**src/rtl/md_unit_iter.sv**
```systemverilog
// Iterative HI/LO multiply/divide unit: radix-2 shift-add multiply, restoring divide, flush, done pulse.
// Optional multiply-accumulate ops (madd/maddu/msub) are built when MD_MADD_EN is defined.
module md_unit_iter #(
    parameter int WIDTH = 32
) (
    input  logic             clk,
    input  logic             reset,
    input  logic             start,
    input  logic [3:0]       op,
    input  logic [WIDTH-1:0] d1,
    input  logic [WIDTH-1:0] d2,
    input  logic             flush,
    output logic             busy,
    output logic             done,
    output logic [WIDTH-1:0] hi,
    output logic [WIDTH-1:0] lo
);

    localparam int CW = $clog2(WIDTH);
    localparam logic [CW-1:0] LAST = CW'(WIDTH - 1);

    localparam logic [1:0] S_IDLE = 2'd0;
    localparam logic [1:0] S_CALC = 2'd1;
    localparam logic [1:0] S_FIX  = 2'd2;

    localparam logic [3:0] OP_MULT  = 4'd1;
    localparam logic [3:0] OP_MULTU = 4'd2;
    localparam logic [3:0] OP_DIV   = 4'd3;
    localparam logic [3:0] OP_DIVU  = 4'd4;
    localparam logic [3:0] OP_MTHI  = 4'd5;
    localparam logic [3:0] OP_MTLO  = 4'd6;
`ifdef MD_MADD_EN
    localparam logic [3:0] OP_MADD  = 4'd7;
    localparam logic [3:0] OP_MADDU = 4'd8;
    localparam logic [3:0] OP_MSUB  = 4'd9;
`endif

    function automatic logic is_arith(input logic [3:0] o);
        case (o)
            OP_MULT, OP_MULTU, OP_DIV, OP_DIVU: return 1'b1;
`ifdef MD_MADD_EN
            OP_MADD, OP_MADDU, OP_MSUB:         return 1'b1;
`endif
            default:                            return 1'b0;
        endcase
    endfunction

    function automatic logic is_signed_op(input logic [3:0] o);
        case (o)
            OP_MULT, OP_DIV: return 1'b1;
`ifdef MD_MADD_EN
            OP_MADD, OP_MSUB: return 1'b1;
`endif
            default:         return 1'b0;
        endcase
    endfunction

    function automatic logic is_div_op(input logic [3:0] o);
        return (o == OP_DIV) || (o == OP_DIVU);
    endfunction

    // Two's-complement magnitude; MIN maps to 2^(WIDTH-1), which is exact as an unsigned value.
    function automatic logic [WIDTH-1:0] magnitude(input logic signed [WIDTH-1:0] v, input logic sgn);
        return (sgn && v[WIDTH-1]) ? WIDTH'(-v) : WIDTH'(v);
    endfunction

    function automatic logic [WIDTH-1:0] neg_w(input logic [WIDTH-1:0] v, input logic n);
        return n ? (~v + 1'b1) : v;
    endfunction

    function automatic logic signed [2*WIDTH-1:0] neg_2w(input logic [2*WIDTH-1:0] v, input logic n);
        return n ? $signed(~v + 1'b1) : $signed(v);
    endfunction

    logic [1:0]             state;
    logic [CW-1:0]          count;
    logic [3:0]             op_q;
    logic                   neg_a;
    logic                   neg_b;
    logic [WIDTH-1:0]       opb;
    logic [WIDTH-1:0]       acc_hi;
    logic [WIDTH-1:0]       acc_lo;

    logic [WIDTH:0]         mul_sum;
    logic [WIDTH:0]         div_shift;
    logic [WIDTH:0]         div_trial;
    logic signed [2*WIDTH-1:0] prod;
    logic [2*WIDTH-1:0]     res;
    logic                   commit;
    logic                   sgn_in;

    assign busy   = (state != S_IDLE) | (start & is_arith(op));
    assign sgn_in = is_signed_op(op);

    // Iteration datapath: shift-add keeps the product in {acc_hi, acc_lo};
    // restoring divide keeps remainder in acc_hi and shifts quotient bits into acc_lo.
    assign mul_sum   = {1'b0, acc_hi} + (acc_lo[0] ? {1'b0, opb} : '0);
    assign div_shift = {acc_hi, acc_lo[WIDTH-1]};
    assign div_trial = div_shift - {1'b0, opb};

    always_comb begin
        prod = neg_2w({acc_hi, acc_lo}, neg_a ^ neg_b);
        res  = prod;
        if (is_div_op(op_q)) begin
            res = {neg_w(acc_hi, neg_a), neg_w(acc_lo, neg_a ^ neg_b)};
        end
`ifdef MD_MADD_EN
        else if (op_q == OP_MADD || op_q == OP_MADDU) begin
            res = {hi, lo} + prod;
        end else if (op_q == OP_MSUB) begin
            res = {hi, lo} - prod;
        end
`endif
    end

    // Divide by zero runs the full latency but leaves HI/LO alone.
    assign commit = !(is_div_op(op_q) && (opb == '0));

    always_ff @(posedge clk or negedge reset) begin
        if (!reset) begin
            state <= S_IDLE;
            count <= '0;
            op_q  <= '0;
            neg_a <= 1'b0;
            neg_b <= 1'b0;
            done  <= 1'b0;
            hi    <= '0;
            lo    <= '0;
        end else begin
            done <= 1'b0;
            case (state)
                S_IDLE: begin
                    count <= '0;
                    if (start && !flush) begin
                        if (is_arith(op)) begin
                            state <= S_CALC;
                            op_q  <= op;
                            neg_a <= sgn_in & d1[WIDTH-1];
                            neg_b <= sgn_in & d2[WIDTH-1];
                        end else if (op == OP_MTHI) begin
                            hi <= d1;
                        end else if (op == OP_MTLO) begin
                            lo <= d1;
                        end
                    end
                end
                S_CALC: begin
                    if (flush) begin
                        state <= S_IDLE;
                    end else begin
                        count <= count + 1'b1;
                        if (count == LAST) state <= S_FIX;
                    end
                end
                S_FIX: begin
                    state <= S_IDLE;
                    if (!flush) begin
                        done <= 1'b1;
                        if (commit) begin
                            hi <= res[2*WIDTH-1:WIDTH];
                            lo <= res[WIDTH-1:0];
                        end
                    end
                end
                default: state <= S_IDLE;
            endcase
        end
    end

    always_ff @(posedge clk) begin
        if (state == S_IDLE) begin
            acc_hi <= '0;
            if (is_div_op(op)) begin
                opb    <= magnitude(d2, sgn_in);
                acc_lo <= magnitude(d1, sgn_in);
            end else begin
                opb    <= magnitude(d1, sgn_in);
                acc_lo <= magnitude(d2, sgn_in);
            end
        end else if (state == S_CALC) begin
            if (is_div_op(op_q)) begin
                if (!div_trial[WIDTH]) begin
                    acc_hi <= div_trial[WIDTH-1:0];
                    acc_lo <= {acc_lo[WIDTH-2:0], 1'b1};
                end else begin
                    acc_hi <= div_shift[WIDTH-1:0];
                    acc_lo <= {acc_lo[WIDTH-2:0], 1'b0};
                end
            end else begin
                acc_hi <= mul_sum[WIDTH:1];
                acc_lo <= {mul_sum[0], acc_lo[WIDTH-1:1]};
            end
        end
    end

endmodule

```
**config.mk**
```make
export PLATFORM = asap7
export DESIGN_NAME = md_unit_iter
export DESIGN_NICKNAME = d
export VERILOG_FILES = /design/src/rtl/md_unit_iter.sv
export SDC_FILE = /design/constraint.sdc
export NUM_CORES = 1
export LEC_CHECK = 0
export ABC_AREA = 0
export BUFFER_PORTS_ARGS = -buffer_cell BUFx2_ASAP7_75t_R
export CAP_MARGIN = 40
export CORE_ASPECT_RATIO = 1.1
export CORE_MARGIN = 1
export CORE_UTILIZATION = 25
export CORNER = TC
export CTS_CLUSTER_DIAMETER = 5
export DETAILED_ROUTE_END_ITERATION = 12
export SETUP_SLACK_MARGIN = 50.0
export SLEW_MARGIN = 20
export SYNTH_ARGS = -nofsm -noshare
export SYNTH_HDL_FRONTEND = slang
export SYNTH_SLANG_ARGS = --single-unit
```
**constraint.sdc**
```tcl
# times in ps, capacitances in fF
create_clock -name clk -period 610 [get_ports clk]
set_clock_uncertainty 20 [all_clocks]
set_input_delay 91.5 -clock clk [delete_from_list [all_inputs] [get_ports clk]]
set_output_delay 91.5 -clock clk [all_outputs]
set_load 1 [all_outputs]
```
**After elaboration in Yosys (flattened, before gate mapping)**

Cells that the tools add are included.

- Add/subtract/negate cells: 8
- Multiply operators: 0
- Divide/modulo/power cells: 0
- Order comparisons: 0
- Equal/unequal tests: 21
- Shift-type cells: 0
- Mux-type cells: 41
- Bitwise gates (word level): 8
- Reductions and logical operators: 19

Operator list:

| operator | number |
|---|---|
| 32-bit 2-to-1 mux | 23 |
| 64-bit 2-to-1 mux | 2 |
| 32-bit case mux with 2 select lines | 2 |
| 32-bit by 1-bit adder with 32-bit output (second input constant) | 2 |
| 64-bit by 1-bit adder with 64-bit output (second input constant) | 1 |
| 32-bit negation | 2 |
| 32-bit NOT | 2 |
| 64-bit NOT | 1 |
| 32-bit by 32-bit adder with 33-bit output | 1 |
| 33-bit by 32-bit subtractor with 33-bit output | 1 |
| 32-bit logical NOT | 1 |
| 2-bit inequality test (second input constant) | 9 |
| 4-bit by 3-bit equality test with 1-bit output (second input constant) | 4 |
| 4-bit by 2-bit equality test with 1-bit output (second input constant) | 3 |
| 5-bit case mux with 2 select lines | 1 |
| 2-bit 2-to-1 mux | 4 |
| 1-bit 2-to-1 mux | 7 |
| 7-bit AND reduction | 1 |
| 3-bit AND reduction | 2 |
| 6-bit AND reduction | 1 |
| 2-bit nonzero test | 3 |
| 5-bit by 1-bit adder with 5-bit output (second input constant) | 1 |
| 5-bit equality test (second input constant) | 1 |
| 5-bit 2-to-1 mux | 1 |
| 15 further kinds | 21 |

- Register bits after elaboration: 174
- Bits in latches: 0
- Bits in writable memories: 0
- Bits in read-only memories: 0
- Input port bits: 72
- Output and inout bits: 66
- Word-level logic and storage cells: 108
- Memories: 0

**Depth between registers and ports, before layout**

Gate-level depths: netlist (run 1).

- Word-level depth: 8
- Mapped depth: 18
- Mapped depth without buffers: 12

**Worst setup path before layout (run 1)**

No wires, ideal clock.

- Path type: reg2reg
- Start: register acc_lo[0]
- End: register acc_hi[21]
- Library setup time: 6.3 ps
- Arrival time: 623.9 ps
- Required time: 583.7 ps
- Path slack: -40.2 ps
- Cell stages (with the launch flop): 19
- Path buffers: 6
- Period minus slack after synthesis: 650.2 ps
- Cells stage by stage: DFFHQNx1 -> BUFx2 -> BUFx2 -> BUFx2 -> BUFx2 -> BUFx2 -> BUFx2 -> OR2x2 -> FAx1 -> INVx1 -> OA21x2 -> OA21x2 -> OA211x2 -> OA211x2 -> OR5x1 -> NAND2x1 -> XNOR2x2 -> AO221x1 -> AO22x1

- Word-level cells in the longest chain between the ends: 3

Ends and longest elaborated chain:

| element | RTL line | RTL |
|---|---|---|
| start, declared | 82 | `logic [WIDTH-1:0] acc_lo;` |
| start signal, assigned | 175 | `acc_lo <= magnitude(d1, sgn_in);` |
| start signal, assigned | 178 | `acc_lo <= magnitude(d2, sgn_in);` |
| start signal, assigned | 184 | `acc_lo <= {acc_lo[WIDTH-2:0], 1'b1};` |
| 32-bit 2-to-1 mux | 97 | `assign mul_sum = {1'b0, acc_hi} + (acc_lo[0] ? {1'b0, opb} : '0);` |
| 32-bit by 32-bit adder with 33-bit output | 97 |  |
| 32-bit 2-to-1 mux | 181 | `if (is_div_op(op_q)) begin` |
| end signal, assigned | 183 | `acc_hi <= div_trial[WIDTH-1:0];` |
| end signal, assigned | 186 | `acc_hi <= div_shift[WIDTH-1:0];` |
| end signal, assigned | 190 | `acc_hi <= mul_sum[WIDTH:1];` |
| end, declared | 81 | `logic [WIDTH-1:0] acc_hi;` |

No other way between the ends.
A chain may end at the register's enable or synchronous reset.

**Final worst setup path (run 1)**

- Start: register opb[1]
- End: register acc_hi[29]

- Word-level cells in the longest chain between the ends: 3
- Elaborated cells on any way between the ends: 5
- Those cells by class: add/sub: 2; mux: 3

Ends and longest elaborated chain:

| element | RTL line | RTL |
|---|---|---|
| start, declared | 80 | `logic [WIDTH-1:0] opb;` |
| start signal, assigned | 174 | `opb <= magnitude(d2, sgn_in);` |
| start signal, assigned | 177 | `opb <= magnitude(d1, sgn_in);` |
| 33-bit by 32-bit subtractor with 33-bit output or 32-bit 2-to-1 mux (tied branches) | 99, 97 |  |
| 32-bit 2-to-1 mux or 32-bit by 32-bit adder with 33-bit output (tied branches) | 182, 97 |  |
| 32-bit 2-to-1 mux (*) | 181 |  |

Every way passes the cells marked *; elsewhere a longest branch is shown, timed or not.

==> flow_metrics.tcl, run 1 <==
set metrics [dict create \
    worstRegToRegCells 12 \
    async_reset_ff_share_pct 44.8 \
    worst_setup_path_end_kind "flip-flop" \
    final-hold-violation-count 0 \
    synth_flop_cell "DFFHQNx1_ASAP7_75t_R" \
    routabilityCongestion 0.612 \
    yosys.area.top_type_share_pct 12.5 \
    cts_tree "done" \
    postSynthCellCount 2260 \
    total_negative_slack_ps 0 \
    vdd.ir_drop.worst_mv 2.19 \
    die_y_um 36.6 \
    die_w_um 33.5 \
    antenna_cells 0 \
    detailedPlacementHpwl_um 6900 \
    result_of_the_run "finished clean" \
    synth_sequential_area_ratio_pct 21.1 \
    total_clock_buffers_created_by_cts 17 \
    worstHoldPathType "in2async" \
    worstPathArrival_ps 598 \
    path_clk_slew_ps 16 \
    grt_overflow_total 0 \
    setup_crit_start_kind "flip-flop" \
    grt_first_pass_wirelength_um 12300 \
    cp_data_required_time_ps 664 \
    filler_cell_count 4940 \
    ys_warn_count 1 \
    row_count 127 \
    fin_crit_sh_pct 89.1 \
    detail_route.drc_violations 0 \
    timing_worst_slew_pin_value_ps 214 \
    max_freq_mhz 1840 \
    preCtsSetupSlack_ps 56.8 \
    post_layout_net_count 2488 \
    post_drt_wl_per_cell_um 3.15 \
    grt_util_all_layers_pct 8.28 \
    core_um2 1080 \
    cp_max_fo 13 \
    netlist_area_um2 272 \
    synth_area_leader_cell "XNOR2x2_ASAP7_75t_R" \
    grt_max_degree 68 \
    clock-root-buffer "BUFx8_ASAP7_75t_R" \
    antenna_left 0 \
    post-place-cells 2708 \
    drt_wl_total_um 8660 \
    area_overhead_of_the_layout_relative_to_synthesis_pct 9.81 \
    leakagePower_nw 263 \
    power_total_mw 1.79 \
    final.min_clock_period_ps 544 \
    postPlaceCellArea_um2 291 \
    grt_setup_unrepaired "no" \
    drt_pre_antenna_iters 4 \
    pin_count 138 \
    slew_headroom_pct 33.2 \
    drv.max_cap_violation_count 0 \
    top_post_synthesis_cells_by_area "XNOR2x2_ASAP7_75t_R (13%), DFFASRHQNx1_ASAP7_75t_R (11%), DFFHQNx1_ASAP7_75t_R (10%)" \
    unique_masters_post_synth 46 \
    detail_route.iter0.violations 563 \
    setup_ws_ps 66.4 \
    clock_sink_count 174 \
    final-max-slew-violation-count 0 \
    dr_total_vias 22600 \
    vias_cell 8.24 \
    crit_type "reg2reg" \
    clkLatencyLatePin_ps 94 \
    start_util_pct 25.3 \
    yosys_register_bits 174 \
    layout.cells.non_filler 2745 \
    design_area_um2 299 \
    placement.io_buffers 137 \
    power-per-cell-area_nw_per_um2 5990 \
    syn_area_per_cell_um2 0.120 \
    setup_viol_count_final 0 \
    grt_pass1_vias 19100 \
    synth_top_cells_by_count "AO21x1_ASAP7_75t_R (247), XNOR2x2_ASAP7_75t_R (213), INVx1_ASAP7_75t_R (167)" \
    design.die.area_um2 1230 \
    share_of_cells_above_drive_strength_1_pct 43.2 \
    cts_buffer_depth 2 \
    clock_tree.htree_level_count 4 \
    synthMostInstantiatedCell "AO21x1_ASAP7_75t_R" \
]
-- report_power, final --
| part | switching (mW) | leakage, nW | internal, mW |
|---|---|---|---|
| sequential | 0.0836 | 36.1 | 0.426 |
| combinational | 0.443 | 216 | 0.466 |
| clock | 0.166 | 10.4 | 0.207 |
| total | 0.692 | 263 | 1.10 |
-- layer usage --
metal  global-route usage (%)  wire length [µm]  up-vias
M1                          -                 -     8184
M4                       2.04               787      142
M7                          0                 0        -
M6                          0                 1        0
M5                       1.85               229        4
M3                       16.6              4230     1408
M2                       19.7              3410    12900
-- worst max-delay path: stages (launching register included) --
cell and delay, ps:
DFFHQNx1_ASAP7_75t_R 72, INVx1_ASAP7_75t_R 27, FAx1_ASAP7_75t_R 40, MAJx2_ASAP7_75t_R 35
OA211x2_ASAP7_75t_R 32, NOR2x1_ASAP7_75t_R 24, OR5x1_ASAP7_75t_R 52, AND5x1_ASAP7_75t_R 43
OR3x2_ASAP7_75t_R 56, BUFx6f_ASAP7_75t_R 32, AND5x1_ASAP7_75t_R 26, OR5x1_ASAP7_75t_R 44
OA21x2_ASAP7_75t_R 24
-- area by class of cell --
| type | instances | area, µm² | share of cell area [%] |
|---|---|---|---|
| Multi-Input combinational cell | 1744 | 194 | 65.0 |
| Sequential cell | 174 | 57.6 | 19.3 |
| Timing Repair Buffer | 231 | 19.4 | 6.48 |
| Tap cell | 318 | 9.27 | 3.10 |
| Inverter | 168 | 7.39 | 2.47 |
| Clock buffer | 20 | 5.66 | 1.89 |
| Tie cell | 78 | 3.41 | 1.14 |
| Clock inverter | 12 | 1.84 | 0.615 |
-- per-stage QoR --
stage / utilization (%) / hold WS (ps)
2_1_floorplan: - / 35.9
3_3_place_gp: 26.9 / 37.6
3_5_place_dp: 27.0 / 38.0
4_1_cts: 27.7 / 5.98
5_1_grt: 27.7 / 7.27
6_report: 27.7 / 10.5
-- cell usage in the layout, fill, tap and decap left out, types with 6 or more instances in the layout --
master                   instances
DFFASRHQNx1_ASAP7_75t_R         78
AND5x1_ASAP7_75t_R              22
BUFx3_ASAP7_75t_R               78
AND4x1_ASAP7_75t_R              37
AO31x2_ASAP7_75t_R               6
OA22x2_ASAP7_75t_R               9
AO222x2_ASAP7_75t_R              9
OR5x1_ASAP7_75t_R                9
NAND2x1_ASAP7_75t_R            142
AO22x1_ASAP7_75t_R              29
OAI22x1_ASAP7_75t_R              7
NAND3x1_ASAP7_75t_R              6
BUFx6f_ASAP7_75t_R              13
TIEHIx1_ASAP7_75t_R             78
NOR2x1_ASAP7_75t_R              75
OAI21x1_ASAP7_75t_R             37
XNOR2x1_ASAP7_75t_R              7
AOI21x1_ASAP7_75t_R             98
INVx1_ASAP7_75t_R              165
OA21x2_ASAP7_75t_R             116
BUFx2_ASAP7_75t_R              140
OA31x2_ASAP7_75t_R               8
OR3x1_ASAP7_75t_R               73
AND3x1_ASAP7_75t_R              72
OA211x2_ASAP7_75t_R            119
AOI211x1_ASAP7_75t_R             9
AO32x1_ASAP7_75t_R              25
OR2x2_ASAP7_75t_R               62
AO21x1_ASAP7_75t_R             246
BUFx16f_ASAP7_75t_R             17
AO221x1_ASAP7_75t_R             25
DFFHQNx1_ASAP7_75t_R            95
AND2x2_ASAP7_75t_R             159
XOR2x2_ASAP7_75t_R              36
OR4x1_ASAP7_75t_R               27
XNOR2x2_ASAP7_75t_R            213
MAJx2_ASAP7_75t_R               35
-- flip-flops by register name, indices dropped and copies added, names as in the netlist --
signal  count
acc_hi     32
acc_lo     32
hi         32
lo         32
opb        32
count       5
op_q        4
state       2
done        1
neg_a       1
neg_b       1
-- cells by family after synthesis --
group | share of synthesized area, %
DFF | 21.1
and+or+nand+nor | 23.1
buffers and inverters | 7.43
xor gates and xnor gates | 15.1
adders and majority gates | 1.84
AOI/OAI and AO/OA | 31.4
other | 0.0161
-- repair_timing --
action                                  4_1_cts  5_1_grt
hold buffers                                  1        0
endpoints found under the hold margin        22        0
setup buffers                                 0        4
endpoints found under the setup margin        0        6
gates resized for setup                       0        1
-- final timing paths --
kind                        start          to  slack [ps]
max                        opb[1]  acc_hi[29]          66
min                         reset       lo[5]          10
max reg2reg                opb[1]  acc_hi[29]          66
min reg2reg                lo[14]      lo[14]          37
max in group asynchronous   reset      hi[30]         435
min in group clk            op[1]     op_q[1]          11
Power figures use the tool's default switching activity.
==> inputs of run 2 (changes only) <==
--- a/config.mk
+++ b/config.mk
@@ -5,7 +5,7 @@
 export SDC_FILE = /design/constraint.sdc
 export NUM_CORES = 1
 export LEC_CHECK = 0
-export ABC_AREA = 0
+export ABC_AREA = 1
 export BUFFER_PORTS_ARGS = -buffer_cell BUFx2_ASAP7_75t_R
 export CAP_MARGIN = 40
 export CORE_ASPECT_RATIO = 1.1
==> run 2 against run 1 <==
Clock power up 3%. Sequential share of layout area down 2.9 points. Fmax up 4.0%. Routed wire length up 17%. Via count up 16%. Clock-buffer cell count down 2. Die area up 20%. Utilization down 0.79 points. Critical path depth unchanged. Sequential power down 2%. Cell count up 26%. Critical path type unchanged. Highest routed layer is now M5.
==> flow_metrics.tcl, run 2 <==
set metrics [dict create \
    result_of_the_run "finished clean" \
    clock_power_share_pct 19.9 \
    post_drt_wl_per_cell_um 2.91 \
    drv.max_cap_violation_count 0 \
    antenna_left 0 \
    grt_setup_unrepaired "no" \
    critical_path.n_buffers_inverters 2 \
    leakagePower_nw 283 \
    worstHoldPathType "in2async" \
    wl_m4_um 1140 \
    comb_power_share_pct 54.3 \
    switchingPower_mw 0.893 \
    cp_data_required_time_ps 662 \
    die_w_um 36.6 \
    grt_overflow_total 0 \
    max_freq_mhz 1910 \
    post_layout_net_count 3180 \
    pin_count 138 \
    r2r-start "acc_hi[4]" \
    top_post_synthesis_cells_by_area "AOI21x1_ASAP7_75t_R (11%), NOR2x1_ASAP7_75t_R (11%), NAND2x1_ASAP7_75t_R (9.2%)" \
    vias_cell 7.56 \
    area_overhead_of_the_layout_relative_to_synthesis_pct 6.86 \
    unique_masters_post_synth 46 \
    core_um2 1310 \
    cp_max_fo 21 \
    path_clk_slew_ps 16 \
    cts_resized 0 \
    placement.io_buffers 137 \
    share_of_cells_above_drive_strength_1_pct 21.3 \
    clock_tree.htree_level_count 4 \
    wirelength_m2_um 3680 \
    timing.critical_path.slowest_cell_delay_ps 96 \
    die_y_um 40.1 \
    cts_tree "done" \
    total_negative_slack_ps 0 \
    fin_crit_sh_pct 85.7 \
    final-max-slew-violation-count 0 \
    power-per-cell-area_nw_per_um2 5500 \
    timing_worst_slew_pin_value_ps 250 \
    grt_first_pass_wirelength_um 14400 \
    path_delay_family "compound AO/OA/AOI/OAI gates" \
    total_clock_buffers_created_by_cts 17 \
    antenna_cells 0 \
    synth_top_cells_by_count "NOR2x1_ASAP7_75t_R (405), INVx1_ASAP7_75t_R (367), NAND2x1_ASAP7_75t_R (347)" \
    postPlaceCellArea_um2 344 \
    routed-wl-m3_um 5110 \
    synth_sequential_area_ratio_pct 17.4 \
    drt_pre_antenna_iters 4 \
    slew_headroom_pct 21.8 \
    routabilityCongestion 0.624 \
    drt_wl_total_um 10100 \
    design.die.area_um2 1470 \
    filler_cell_count 6092 \
    intPower_mw 1.05 \
    critical_path.most_common_cell "AOI21x1_ASAP7_75t_R" \
    grt_max_degree 79 \
    netlist_area_um2 330 \
    cts_buffer_depth 2 \
    row_count 140 \
    worst_setup_path_end_kind "flip-flop" \
    async_reset_ff_share_pct 44.8 \
    layout_commonest_cell "NOR2x1_ASAP7_75t_R" \
    crit_type "reg2reg" \
    clkLatencyLatePin_ps 86 \
    swShare_pct 46.0 \
    worstPathArrival_ps 575 \
    synth_flop_cell "DFFHQNx1_ASAP7_75t_R" \
    critical_path.cell_chain "INVx2 -> NAND2x1 -> AOI21x1 -> AOI21x1 -> AOI21x1 -> OAI21x1 -> NAND2x2 -> XOR2x2 -> BUFx3 -> AOI21x1 -> AOI21x1 -> OAI21x1" \
    power_total_mw 1.94 \
    power.share.sequential_pct 25.8 \
    detail_route.drc_violations 0 \
    detail_route.iter0.violations 416 \
    grt_util_all_layers_pct 8.09 \
    yosys_register_bits 174 \
    synth_area_leader_cell "AOI21x1_ASAP7_75t_R" \
    setup_viol_count_final 0 \
    ys_warn_count 1 \
    postSynthCellCount 2987 \
    yosys.area.top_type_share_pct 11.2 \
    detailedPlacementHpwl_um 8470 \
    syn_area_per_cell_um2 0.110 \
    clock-root-buffer "BUFx8_ASAP7_75t_R" \
    cp_slowest_cell "DFFHQNx1_ASAP7_75t_R" \
    setup_crit_start_kind "flip-flop" \
    final.min_clock_period_ps 523 \
    post-cts-setup-buffer-count 0 \
    vdd.ir_drop.worst_mv 3.01 \
    worst_hold_slack_across_all_endpoints_ps 4.53 \
    multiInputGateArea_um2 239 \
    origin_of_the_worst_setup_path "acc_hi[4]" \
    clock_sink_count 174 \
    design_area_um2 353 \
    grt_pass1_vias 23200 \
    start_util_pct 25.2 \
    most_used_cells_in_the_layout_excluding_fill_and_tap_cells "NOR2x1_ASAP7_75t_R (405), INVx1_ASAP7_75t_R (363), NAND2x1_ASAP7_75t_R (347), AOI21x1_ASAP7_75t_R (317), OAI21x1_ASAP7_75t_R (258)" \
    regArea_um2 57.6 \
    final-hold-violation-count 0 \
    dr_total_vias 26200 \
    cts_hold_buf 0 \
    synthMostInstantiatedCell "NOR2x1_ASAP7_75t_R" \
]
-- run 2: logic make-up (layout without fill, tap and decap cells) --
kind of cell | Yosys count | count (layout) | share of synthesized area, %
AO/OA/AOI/OAI | 949 | 949 | 31.6
adder cells (fa/ha/maj) | 2 | 2 | 0.124
XOR/XNOR | 171 | 171 | 8.32
buffers and inverters | 560 | 615 | 10.1
AND/OR/NAND/NOR | 1130 | 1130 | 32.4
flip-flops | 174 | 174 | 17.4
other | 1 | 78 | 0.0133
-- run 2: worst paths after layout --
check | to | slack, ps | cells past startpoint
max | acc_hi[9] | 87 | 12
min | lo[5] | 5 | 2
max reg2reg | acc_hi[9] | 87 | 12
min reg2reg | lo[4] | 36 | 1
max in group asynchronous | hi[20] | 491 | 2
min in group clk | op_q[2] | 9 | 2
-- run 2: per-layer routing --
layer	global-route usage (%)	share of wire (%)	vias to the layer above
M7	0	0	-
M4	2.89	11	137
M1	-	-	9851
M2	18.0	37	14700
M3	17.2	51	1521
M6	0	0	0
M5	1.05	1.5	0
-- run 2: power groups by stage --
stage	Combinational (mW)	Sequential (mW)	Clock, mW
after CTS	1.05	0.501	0.387
after detailed placement	1.05	0.509	0
after global placement	1.04	0.508	0
after floorplan	0.910	0.467	0
final	1.05	0.501	0.386
after global routing	1.10	0.505	0.399
-- run 2: final cells by class --
type,count,area share (%)
clock buffers,18,1.53
clock inverters,14,1.00
inverters,392,5.02
multi-input cells,2252,67.8
flip-flops and latches,174,16.3
well taps,351,2.90
tie cells,78,0.968
repair buffers,191,4.50
-- run 2: per-stage QoR --
step / worst slack (ps) / std cells / util, %
after floorplan: 166 / 3064 / -
after global placement: 111 / 3436 / 26.2
after detailed placement: 106 / 3438 / 26.3
after CTS: 95.4 / 3470 / 27.0
after global routing: 77.2 / 3470 / 27.0
final: 87.5 / 3470 / 27.0
-- run 2: worst register-to-register path, stage delays in order (launching register included) --
cell and delay [ps]:
DFFHQNx1_ASAP7_75t_R 96, INVx2_ASAP7_75t_R 53, NAND2x1_ASAP7_75t_R 34, AOI21x1_ASAP7_75t_R 24
AOI21x1_ASAP7_75t_R 24, AOI21x1_ASAP7_75t_R 22, OAI21x1_ASAP7_75t_R 32, NAND2x2_ASAP7_75t_R 16
XOR2x2_ASAP7_75t_R 83, BUFx3_ASAP7_75t_R 59, AOI21x1_ASAP7_75t_R 16, AOI21x1_ASAP7_75t_R 20
OAI21x1_ASAP7_75t_R 11
==> inputs of run 3 (changes only) <==
--- a/config.mk
+++ b/config.mk
@@ -14,6 +14,7 @@
 export CORNER = TC
 export CTS_CLUSTER_DIAMETER = 5
 export DETAILED_ROUTE_END_ITERATION = 12
+export RECOVER_POWER = 25
 export SETUP_SLACK_MARGIN = 50.0
 export SLEW_MARGIN = 20
 export SYNTH_ARGS = -nofsm -noshare
==> constraint.sdc (replaced) <==
# times in ps, capacitances in fF
create_clock -name clk -period 680 [get_ports clk]
set_clock_uncertainty 20 [all_clocks]
set_input_delay 102 -clock clk [delete_from_list [all_inputs] [get_ports clk]]
set_output_delay 102 -clock clk [all_outputs]
set_load 1 [all_outputs]
==> run 3 against run 2 <==
Utilization shrank 0.20 points. The flow now finishes with violations (slew limit). Critical endpoint is now acc_hi[29]. Cell count shrank 0.55%. Clock power shrank 10%. Via count shrank 0.71%. First-iteration DRC count grew 26%. Critical path depth grew 3.
==> flow_metrics.tcl, run 3 (same netlist as run 2, synthesis figures left out) <==
set metrics [dict create \
    grt_pass1_vias 22400 \
    timing.critical_path.slowest_cell_delay_ps 97 \
    clock-root-buffer "BUFx8_ASAP7_75t_R" \
    most_used_cells_in_the_layout_excluding_fill_and_tap_cells "NOR2x1_ASAP7_75t_R (405), INVx1_ASAP7_75t_R (364), NAND2x1_ASAP7_75t_R (347), AOI21x1_ASAP7_75t_R (317), OAI21x1_ASAP7_75t_R (258)" \
    core_um2 1310 \
    row_count 140 \
    critical_path.most_common_cell "OAI21x1_ASAP7_75t_R" \
    drt_pre_antenna_iters 4 \
    max_freq_mhz 1800 \
    post_layout_net_count 3161 \
    worstPathArrival_ps 606 \
    total_clock_buffers_created_by_cts 17 \
    area_overhead_of_the_layout_relative_to_synthesis_pct 6.05 \
    violations "slew limit" \
    cts_tree "done" \
    clkLatencyLatePin_ps 95 \
    r2r_setup_slack_ps 125 \
    vias_cell 7.54 \
    grt_util_all_layers_pct 8.06 \
    drt_wl_total_um 10100 \
    postPlaceCellArea_um2 342 \
    critical_path.n_buffers_inverters 2 \
    leakagePower_nw 282 \
    critical_path.cell_chain "INVx1 -> NOR2x1 -> FAx1 -> INVx1 -> NOR2x1 -> OAI21x1 -> OAI21x1 -> NAND2x1 -> AOI21x1 -> OAI21x1 -> NAND2x2 -> NAND2x1 -> AOI21x1 -> OAI21x1 -> NAND2x1" \
    setup_viol_count_final 0 \
    clock_sink_count 174 \
    grt_overflow_total 0 \
    grt_first_pass_wirelength_um 14300 \
    final-max-slew-violation-count 79 \
    worst_setup_path_end_kind "flip-flop" \
    detail_route.drc_violations 0 \
    power_total_mw 1.74 \
    final.min_clock_period_ps 555 \
    worst_hold_slack_across_all_endpoints_ps 9.59 \
    setup_crit_start_kind "flip-flop" \
    cp_max_fo 34 \
    layout_commonest_cell "NOR2x1_ASAP7_75t_R" \
    result_of_the_run "finished with violations" \
    cp_slowest_cell "NAND2x2_ASAP7_75t_R" \
    antenna_cells 0 \
    drv.max_cap_violation_count 0 \
    pin_count 138 \
    design_area_um2 350 \
    vdd.ir_drop.worst_mv 2.04 \
    grt_setup_unrepaired "no" \
    crit_type "reg2reg" \
    cts_hold_buf 0 \
    slew_headroom_pct -26.6 \
    layout.cells.non_filler 3451 \
    fin_crit_sh_pct 81.6 \
    detailedPlacementHpwl_um 8430 \
    cp_data_required_time_ps 731 \
    clock_tree.htree_level_count 4 \
    placement.io_buffers 137 \
    worstHoldPathType "in2reg" \
    die_y_um 40.1 \
    dr_total_vias 26000 \
    path_delay_family "simple AND/OR/NAND/NOR gates" \
    post-place-cells 3419 \
    routabilityCongestion 0.613 \
    post_drt_wl_per_cell_um 2.92 \
    design.die.area_um2 1470 \
    total_negative_slack_ps 0 \
    start_util_pct 25.2 \
    antenna_left 0 \
    path_clk_slew_ps 16 \
    grt_max_degree 79 \
    power-per-cell-area_nw_per_um2 4960 \
    final-hold-violation-count 0 \
    cts_buffer_depth 2 \
    post-cts-setup-buffer-count 0 \
    die_w_um 36.6 \
    cts_resized 0 \
    timing_worst_slew_pin_value_ps 405 \
    share_of_cells_above_drive_strength_1_pct 20.8 \
    detail_route.iter0.violations 526 \
]
==> run 3: cell types whose count changed in the layout (fill, tap and decap cells not counted), sizes merged <==
cell     change
CKINVDC      -6
INV          +3
BUF         -16
==> run 3: layout make-up <==
class / instances / area, µm²
Multi-Input combinational cell: 2252 / 239
Timing Repair Buffer: 172 / 14.4
Clock inverter: 11 / 1.60
Clock buffer: 21 / 6.09
Fill cell: 6074 / 958
Sequential cell: 174 / 57.6
Inverter: 392 / 17.7
Tap cell: 351 / 10.2
Tie cell: 78 / 3.41
==> run 3: path summary, 6_finish.rpt <==
path	to	cells after the start	start
min in group asynchronous	op_q[3]	2	reset
worst max-delay path	acc_hi[29]	15	acc_lo[31]
worst max register to register	acc_hi[29]	15	acc_lo[31]
worst min register to register	lo[15]	1	lo[15]
worst min-delay path	op_q[2]	2	op[2]
max in group asynchronous	hi[12]	2	reset
==> run 3: per-layer routing <==
layer	track usage [%]	share of wire, %	wire length (µm)	up-vias
M1	-	-	-	9813
M2	18.2	38	3820	14700
M3	17.1	50	5060	1445
M4	2.73	10	1020	127
M5	0.978	1.6	163	0
M6	0	0	0	0
M7	0	0	0	-
==> run 3: worst register-to-register path, delay by kind of cell, from the launching register on <==
kind                       cells  stage delay [ps]
and+or+nand+nor                6              211
AOI/OAI and AO/OA              6              105
buffers and inverters          2               72
DFF                            1               80
adders and majority gates      1               58
==> run 3: metrics by stage <==
| stage | setup slack, ps | util [%] |
|---|---|---|
| 2_1_floorplan | 236 | - |
| 3_3_place_gp | 124 | 26.0 |
| 3_5_place_dp | 125 | 26.2 |
| 4_1_cts | 129 | 26.8 |
| 5_1_grt | 101 | 26.7 |
| 6_report | 125 | 26.7 |
==> run 3: report_power, final <==
group | internal, mW | switching (mW) | total (mW)
registers | 0.380 | 0.0744 | 0.454
logic | 0.371 | 0.563 | 0.934
clock network | 0.198 | 0.149 | 0.347
total | 0.949 | 0.786 | 1.74
